$ cat src/rtl/uart_pkg.sv
// rtl/uart_pkg.sv - shared constants, engine state encoding and parity helper for the UART transmit path
package uart_pkg;

  localparam int PAR_NONE      = 0;
  localparam int PAR_ODD       = 1;
  localparam int PAR_EVEN      = 2;
  localparam int MAX_DATA_BITS = 9;

  typedef enum logic [2:0] {
    ST_IDLE,
    ST_START,
    ST_DATA,
    ST_PARITY,
    ST_STOP
  } tx_state_t;

  // Zero padding above the real word width leaves the XOR reduction unchanged.
  function automatic logic parity_bit(input logic [MAX_DATA_BITS-1:0] data, input int mode);
    logic p;
    p = 1'b0;
    if (mode == PAR_ODD)
      p = ~^data;
    else if (mode == PAR_EVEN)
      p = ^data;
    return p;
  endfunction

endpackage

$ cat src/rtl/uart_baud_tick.sv
// rtl/uart_baud_tick.sv - bit-period strobe generator, held at zero while idle and restarted on frame load
module uart_baud_tick #(
  parameter int CLKS_PER_BIT = 1
) (
  input  logic clk,
  input  logic rst_n,
  input  logic enable,
  input  logic restart,
  output logic tick
);

  localparam int CW = (CLKS_PER_BIT > 1) ? $clog2(CLKS_PER_BIT) : 1;
  localparam logic [CW-1:0] LAST = CW'(CLKS_PER_BIT - 1);

  logic [CW-1:0] cnt;

  always_ff @(posedge clk or negedge rst_n) begin
    if (!rst_n)
      cnt <= '0;
    else if (!enable || restart || (cnt == LAST))
      cnt <= '0;
    else
      cnt <= cnt + 1'b1;
  end

  // With one clock per bit the counter is pinned at zero, so this strobes every cycle.
  assign tick = (cnt == LAST);

endmodule

$ cat src/rtl/uart_tx_framer.sv
// rtl/uart_tx_framer.sv - UART transmit framer with valid/ready intake and a one-word hold register
module uart_tx_framer #(
  parameter int DATA_BITS    = 8,
  parameter int CLKS_PER_BIT = 1,
  parameter int PARITY       = 0,
  parameter int STOP_BITS    = 1
) (
  input  logic                 Clk,
  input  logic                 Reset,
  input  logic [DATA_BITS-1:0] DataIn,
  input  logic                 Valid,
  output logic                 Ready,
  output logic                 TxOut,
  output logic                 Busy,
  output logic                 Empty
);

  import uart_pkg::*;

  localparam int BCW = $clog2(DATA_BITS + 1);
  localparam logic [BCW-1:0] LAST_DATA = BCW'(DATA_BITS - 1);
  localparam logic [BCW-1:0] LAST_STOP = BCW'(STOP_BITS - 1);

  tx_state_t            state, state_next;
  logic [DATA_BITS-1:0] shift, shift_next, hold_data, word;
  logic                 par_bit, par_next;
  logic [BCW-1:0]       bit_cnt, bit_cnt_next;
  logic                 hold_full, hold_full_next;
  logic                 tick, accept, frame_end, load_new, load_hold, capture, tx_next;

  uart_baud_tick #(
    .CLKS_PER_BIT(CLKS_PER_BIT)
  ) u_baud (
    .clk    (Clk),
    .rst_n  (Reset),
    .enable (state != ST_IDLE),
    .restart(load_new || load_hold),
    .tick   (tick)
  );

  always_comb begin
    accept    = Valid && !hold_full;
    frame_end = (state == ST_STOP) && tick && (bit_cnt == LAST_STOP);
    load_hold = frame_end && hold_full;
    // accept implies hold is empty, so at frame end the new word bypasses hold
    load_new  = accept && ((state == ST_IDLE) || frame_end);
    capture   = accept && !load_new;

    hold_full_next = hold_full;
    if (load_hold)
      hold_full_next = 1'b0;
    else if (capture)
      hold_full_next = 1'b1;

    state_next   = state;
    shift_next   = shift;
    par_next     = par_bit;
    bit_cnt_next = bit_cnt;
    word         = load_hold ? hold_data : DataIn;

    case (state)
      ST_IDLE: ;
      ST_START:
        if (tick) begin
          state_next   = ST_DATA;
          bit_cnt_next = '0;
        end
      ST_DATA:
        if (tick) begin
          shift_next = shift >> 1;
          if (bit_cnt == LAST_DATA) begin
            bit_cnt_next = '0;
            state_next   = (PARITY != PAR_NONE) ? ST_PARITY : ST_STOP;
          end else begin
            bit_cnt_next = bit_cnt + 1'b1;
          end
        end
      ST_PARITY:
        if (tick) begin
          state_next   = ST_STOP;
          bit_cnt_next = '0;
        end
      ST_STOP:
        if (tick) begin
          if (bit_cnt == LAST_STOP)
            state_next = ST_IDLE;
          else
            bit_cnt_next = bit_cnt + 1'b1;
        end
      default: state_next = ST_IDLE;
    endcase

    if (load_new || load_hold) begin
      state_next   = ST_START;
      shift_next   = word;
      par_next     = parity_bit(MAX_DATA_BITS'(word), PARITY);
      bit_cnt_next = '0;
    end

    // Line level is derived from the next state so TxOut can stay a plain register.
    case (state_next)
      ST_START:  tx_next = 1'b0;
      ST_DATA:   tx_next = shift_next[0];
      ST_PARITY: tx_next = par_next;
      default:   tx_next = 1'b1;
    endcase
  end

  always_ff @(posedge Clk or negedge Reset) begin
    if (!Reset) begin
      state     <= ST_IDLE;
      shift     <= '0;
      par_bit   <= 1'b0;
      bit_cnt   <= '0;
      hold_full <= 1'b0;
      hold_data <= '0;
      TxOut     <= 1'b1;
    end else begin
      state     <= state_next;
      shift     <= shift_next;
      par_bit   <= par_next;
      bit_cnt   <= bit_cnt_next;
      hold_full <= hold_full_next;
      if (capture)
        hold_data <= DataIn;
      TxOut     <= tx_next;
    end
  end

  assign Ready = !hold_full;
  assign Busy  = (state != ST_IDLE);
  assign Empty = (state == ST_IDLE) && !hold_full;

endmodule

$ cat config.mk
export PLATFORM = asap7
export DESIGN_NAME = uart_tx_framer
export DESIGN_NICKNAME = d
export VERILOG_FILES = /design/src/rtl/uart_pkg.sv /design/src/rtl/uart_baud_tick.sv /design/src/rtl/uart_tx_framer.sv
export SDC_FILE = /design/constraint.sdc
export NUM_CORES = 1
export LEC_CHECK = 0
export BUFFER_PORTS_ARGS = -buffer_cell BUFx2_ASAP7_75t_R
export CORE_MARGIN = 1
export CORE_UTILIZATION = 55
export CORNER = BC
export CTS_CLUSTER_DIAMETER = 30
export DETAILED_ROUTE_END_ITERATION = 6
export PLACE_DENSITY = 0.76
export SKIP_LAST_GASP = 1
export SYNTH_ARGS = -nofsm -noshare
export SYNTH_HDL_FRONTEND = slang
export SYNTH_SLANG_ARGS = --single-unit
$ cat constraint.sdc
# times in ps, capacitances in fF
create_clock -name Clk -period 230 [get_ports Clk]
set_clock_uncertainty 5 [all_clocks]
set_input_delay 11.5 -clock Clk [delete_from_list [all_inputs] [get_ports Clk]]
set_output_delay 11.5 -clock Clk [all_outputs]
set_load 1 [all_outputs]
==> results.json, run 1 <==
{
  "cts.sinks": 25,
  "slew-limit-headroom": 0.744,
  "slew_violations": 0,
  "worstPathMaxFanout": 10,
  "status": "completed",
  "powerDensity_nw_per_um2": 32800,
  "dp_hpwl_um": 283,
  "critPathArrivalTime_ps": 215,
  "avgSynthCellArea_um2": 0.146,
  "clock.fmax_ghz": 5.11,
  "syn-instance-count": 141,
  "cts_tree": "done",
  "setup_tns_ps": 0,
  "ys_top_cells_by_area": "DFFASRHQNx1 (46%), AO221x1 (5.7%), OA21x2 (5.4%), INVx1 (5.1%), OR3x1 (4.7%)",
  "start_util": 0.574,
  "syn_to_final_growth_pct": 22.0,
  "track_usage": 0.0781,
  "drc": 0,
  "reg2reg_to": "bit_cnt[3]",
  "synth_area_leader_cell": "DFFASRHQNx1",
  "ys.flop_type": "DFFASRHQNx1",
  "syn_area_um2": 20.6,
  "fp-row-count": 22,
  "synth_cell_types": 32,
  "period_minus_slack_ps": 196,
  "grt_pass1_vias": 1471,
  "wire_per_inst_um": 1.66,
  "critPathCaptureType": "flip-flop",
  "synth_top_area_frac": 0.459,
  "layout_commonest_cell": "BUFx2",
  "yosysWarnings": 1,
  "final_core_util": 0.701,
  "place_ws_ps": 39.5,
  "io_buffers": 14,
  "routed_wl_um": 399,
  "period_share": 0.850,
  "antenna_cells": 0,
  "grt_max_degree": 25,
  "h-tree-depth": 1,
  "clk_path_buf_depth": 2,
  "mostFrequentLayoutCells": "BUFx2 (38), DFFASRHQNx1 (25), TIEHIx1 (25), INVx1 (24)",
  "reg2reg_depth": 4,
  "required_ps": 249,
  "gp_congestion": 0.509,
  "num-nets-final": 209,
  "vdd_drop_max_v": 0.00931,
  "root_buffer": "BUFx2",
  "die_w_um": 8.12,
  "fp.coreArea_um2": 35.9,
  "rr_startpoint": "state[0]",
  "clkSlewWorstSetupHoldPaths_ps": 29,
  "critPathKind": "flip-flop to flip-flop",
  "m4WireLength_um": 25,
  "first_pass_iters": 3,
  "postRouteAntennaNets": 0,
  "postSynth.asyncResetShare": 1.00,
  "grt-ovfl-total": 0,
  "wl_m3_um": 230,
  "grt_pass1_wl_um": 650,
  "drt-initial-drc-count": 59,
  "clock_latency_ps": 36,
  "ys_seq_area_frac": 0.459,
  "drive_gt1_frac": 0.335,
  "ys_ff_latch": 25,
  "vias_per_cell": 6.15,
  "reg2reg_slack_ps": 34,
  "hold_violations": 0,
  "setup_violations": 0,
  "cts_resized": 0,
  "cts_made_buffers": 3,
  "num_vias": 1482,
  "dieArea_um2": 66.0,
  "worstMarginPinSlew_ps": 82.1,
  "cap_violations": 0,
  "p_leak_nw": 11.2,
  "die_h_um": 8.12,
  "pin_count": 15,
  "hp-class": "primary input to asynchronous set/reset pin",
  "layout_setup_ws_ps": 34.5,
  "wl_m2_um": 128,
  "cp-start-kind": "flip-flop",
  "rsz0062_at_grt": "false"
}
## critical path, cell delays in order, from the launching register on
cell and delay, ps:
DFFASRHQNx1 61, INVx1 16, OR3x1 52, NAND2x1 25, AO221x1 23
## registers in the layout (all words and copies together), names as in the netlist
| signal | count |
|---|---|
| bit_cnt | 4 |
| hold_data | 8 |
| TxOut | 1 |
| state | 3 |
| hold_full | 1 |
| shift | 8 |
## Yosys cell counts (2+ instances only)
| cell type | n |
|---|---|
| XOR2x2 | 2 |
| NAND3x1 | 2 |
| OA211x2 | 3 |
| AND4x1 | 2 |
| OR3x1 | 11 |
| AO21x1 | 5 |
| OR4x1 | 2 |
| AO221x1 | 8 |
| DFFASRHQNx1 | 25 |
| OAI22x1 | 6 |
| OA21x2 | 11 |
| BUFx6f | 2 |
| NOR2x1 | 3 |
| BUFx2 | 6 |
| INVx1 | 24 |
| AOI21x1 | 3 |
| NAND2x1 | 7 |
| AND2x2 | 4 |
| AND3x1 | 2 |
## routing by layer
metal | part of all wire | track usage | vias to the layer above
M1 | - | - | 577
M2 | 0.32 | 0.147 | 818
M3 | 0.58 | 0.185 | 72
M4 | 0.063 | 0.0187 | 15
M5 | 0.035 | 0.0262 | 0
M6 | 0 | 0 | 0
M7 | 0 | 0 | -
## per-stage QoR
step           hold WS [ps]  power, mW  area, um2  std cells
5_1_grt                4.82      0.851       25.2        241
2_1_floorplan         -19.3      0.709       21.7        165
3_5_place_dp           20.8      0.748       23.4        217
4_1_cts                3.25      0.825       25.2        241
6_report               3.80      0.825       25.2        241
3_3_place_gp           21.1      0.740       23.4        217
## where the power goes
part	internal, mW	total (mW)	switching, mW
Combinational	0.207	0.426	0.219
Clock	0.0234	0.0714	0.0480
Sequential	0.256	0.328	0.0720
Total	0.486	0.825	0.339
## cell type report
type,instances,area [um2]
Clock buffer,4,0.292
Fill cell,194,10.7
Inverter,24,1.05
Multi-Input combinational cell,82,9.24
Sequential cell,25,9.48
Tap cell,44,1.28
Tie cell,25,1.09
Timing Repair Buffer,37,2.74
## kinds of logic after synthesis
group / after synthesis / synth area share
flip-flops: 25 / 0.459
AND/OR/NAND/NOR: 39 / 0.187
XOR/XNOR: 2 / 0.0155
other: 1 / 0.00212
buffers and inverters: 33 / 0.0905
AO/OA/AOI/OAI: 41 / 0.246
## worst max-delay path by stage
stage / from / endpoint / slack (ps) / cells after the start
CTS: state[0] / bit_cnt[3] / 34 / 4
detailed placement: state[0] / bit_cnt[3] / 40 / 4
global route: state[0] / bit_cnt[3] / 28 / 4
global placement: state[0] / bit_cnt[3] / 44 / 4
finish: state[0] / bit_cnt[3] / 34 / 4
floorplan: bit_cnt[1] / bit_cnt[2] / 50 / 5
## timing repair
| action | CTS | global route |
|---|---|---|
| endpoints found under the hold margin | 41 | 0 |
| setup buffers | 0 | 0 |
| hold buffers | 20 | 0 |
No activity file was read; power rests on OpenSTA's default activity.
==> inputs of run 2 (changes only) <==
--- a/config.mk
+++ b/config.mk
@@ -5,13 +5,14 @@
 export SDC_FILE = /design/constraint.sdc
 export NUM_CORES = 1
 export LEC_CHECK = 0
-export BUFFER_PORTS_ARGS = -buffer_cell BUFx2_ASAP7_75t_R
+export BUFFER_PORTS_ARGS = -buffer_cell BUFx4_ASAP7_75t_R
 export CORE_MARGIN = 1
-export CORE_UTILIZATION = 55
+export CORE_UTILIZATION = 54
 export CORNER = BC
 export CTS_CLUSTER_DIAMETER = 30
 export DETAILED_ROUTE_END_ITERATION = 6
-export PLACE_DENSITY = 0.76
+export HOLD_SLACK_MARGIN = 2.0
+export PLACE_DENSITY = 0.75
 export SKIP_LAST_GASP = 1
 export SYNTH_ARGS = -nofsm -noshare
 export SYNTH_HDL_FRONTEND = slang
==> results.json, run 2 (synthesis results as in run 1) <==
{
  "status": "completed",
  "hp-class": "primary input to flip-flop",
  "cts_tree": "done",
  "gp_congestion": 0.481,
  "dp_hpwl_um": 265,
  "num_vias": 1483,
  "fp.coreArea_um2": 36.2,
  "rsz0062_at_grt": "false",
  "root_buffer": "BUFx2",
  "period_share": 0.852,
  "grt_pass1_wl_um": 620,
  "p_leak_nw": 11.6,
  "vdd_drop_max_v": 0.00889,
  "critPathKind": "flip-flop to flip-flop",
  "drive_gt1_frac": 0.328,
  "drt-initial-drc-count": 77,
  "vias_per_cell": 6.21,
  "final_core_util": 0.702,
  "setup_tns_ps": 0,
  "first_pass_iters": 4,
  "worstMarginPinSlew_ps": 86.3,
  "cts_resized": 0,
  "critPathCaptureType": "flip-flop",
  "cts.sinks": 25,
  "syn_to_final_growth_pct": 23.4,
  "postRouteAntennaNets": 0,
  "final_cell_area_um2": 25.5,
  "fp-row-count": 22,
  "dieArea_um2": 66.9,
  "grt_max_degree": 26,
  "hold_violations": 0,
  "die_h_um": 8.18,
  "clock_latency_ps": 38,
  "wire_per_inst_um": 1.57,
  "layout_setup_ws_ps": 34.0,
  "clock.fmax_ghz": 5.10,
  "place_ws_ps": 38.6,
  "clk_path_buf_depth": 2,
  "cts_made_buffers": 3,
  "critPathArrivalTime_ps": 219,
  "cp-start-kind": "flip-flop",
  "place_area_um2": 23.8,
  "top_regs": "hold_data: 8 flops, shift: 8 flops, bit_cnt: 4 flops",
  "pin_count": 15,
  "cap_violations": 0,
  "grt-ovfl-total": 0,
  "io_buffers": 14,
  "multi_input_area_um2": 9.24,
  "drc": 0,
  "die_w_um": 8.18,
  "post-cts-setup-buffer-count": 0,
  "slew_violations": 0,
  "antenna_cells": 0,
  "mostFrequentLayoutCells": "DFFASRHQNx1 (25), TIEHIx1 (25), INVx1 (24), BUFx2 (21), BUFx4 (14)",
  "reg2reg_slack_ps": 34,
  "period_minus_slack_ps": 196,
  "setup_violations": 0,
  "track_usage": 0.0730,
  "grt_pass1_vias": 1427,
  "num-nets-final": 207,
  "start_util": 0.569,
  "slew-limit-headroom": 0.730,
  "required_ps": 253,
  "seqCellArea_um2": 9.48,
  "worstPathMaxFanout": 10,
  "h-tree-depth": 1,
  "clkSlewWorstSetupHoldPaths_ps": 33,
  "powerDensity_nw_per_um2": 32800,
  "fill_cells": 204,
  "routed_wl_um": 376
}
==> run 2: cell types whose count changed in the layout (fill, tap and decap cells not counted) <==
| cell | before | now |
|---|---|---|
| BUFx2 | 38 | 21 |
| BUFx4 | 0 | 14 |
| INVx4 | 0 | 1 |
==> run 2: final timing paths <==
| kind | from | depth (start not counted) | end |
|---|---|---|---|
| min in group asynchronous | Reset | 4 | bit_cnt[0] |
| max | state[0] | 4 | bit_cnt[3] |
| max in group asynchronous | Reset | 4 | TxOut |
| min | DataIn[0] | 4 | shift[0] |
| min reg2reg | hold_data[3] | 2 | shift[3] |
| max reg2reg | state[0] | 4 | bit_cnt[3] |
==> run 2: final cells by class <==
class,instances,share of cell area
clock buffers,3,0.00859
tie cells,25,0.0430
flip-flops and latches,25,0.372
well taps,44,0.0504
multi-input cells,82,0.363
inverters,24,0.0412
clock inverters,1,0.00344
repair buffers,35,0.118
==> run 2: what timing repair did <==
| item | in CTS | in global routing |
|---|---|---|
| hold buffers | 17 | 1 |
| endpoints found under the setup margin | 0 | 0 |
| hold endpoints to repair | 41 | 2 |
==> run 2: through the flow <==
step           hold slack (ps)  instances  power, mW
6_report                  8.06        239      0.836
5_1_grt                   7.20        239      0.861
4_1_cts                   3.14        238      0.834
3_5_place_dp              15.2        217      0.757
3_3_place_gp              15.4        217      0.752
2_1_floorplan            -19.3        165      0.709
==> run 2: power by group <==
part | total (mW) | leakage [nW] | switching [mW] | internal (mW)
Clock | 0.0746 | 0.196 | 0.0535 | 0.0211
Sequential | 0.328 | 2.87 | 0.0723 | 0.256
Combinational | 0.434 | 8.50 | 0.216 | 0.218
==> run 2: per-layer routing <==
layer	track usage	wire length, um	vias up
M1	-	-	573
M7	0	0	-
M6	0	0	0
M5	0.0279	12	0
M4	0.0204	38	14
M3	0.155	195	82
M2	0.153	129	814
==> run 2: critical path, cell delays in order, from the launching register on <==
cell	delay [ps]
DFFASRHQNx1	62
INVx1	16
OR3x1	53
NAND2x1	25
AO221x1	22
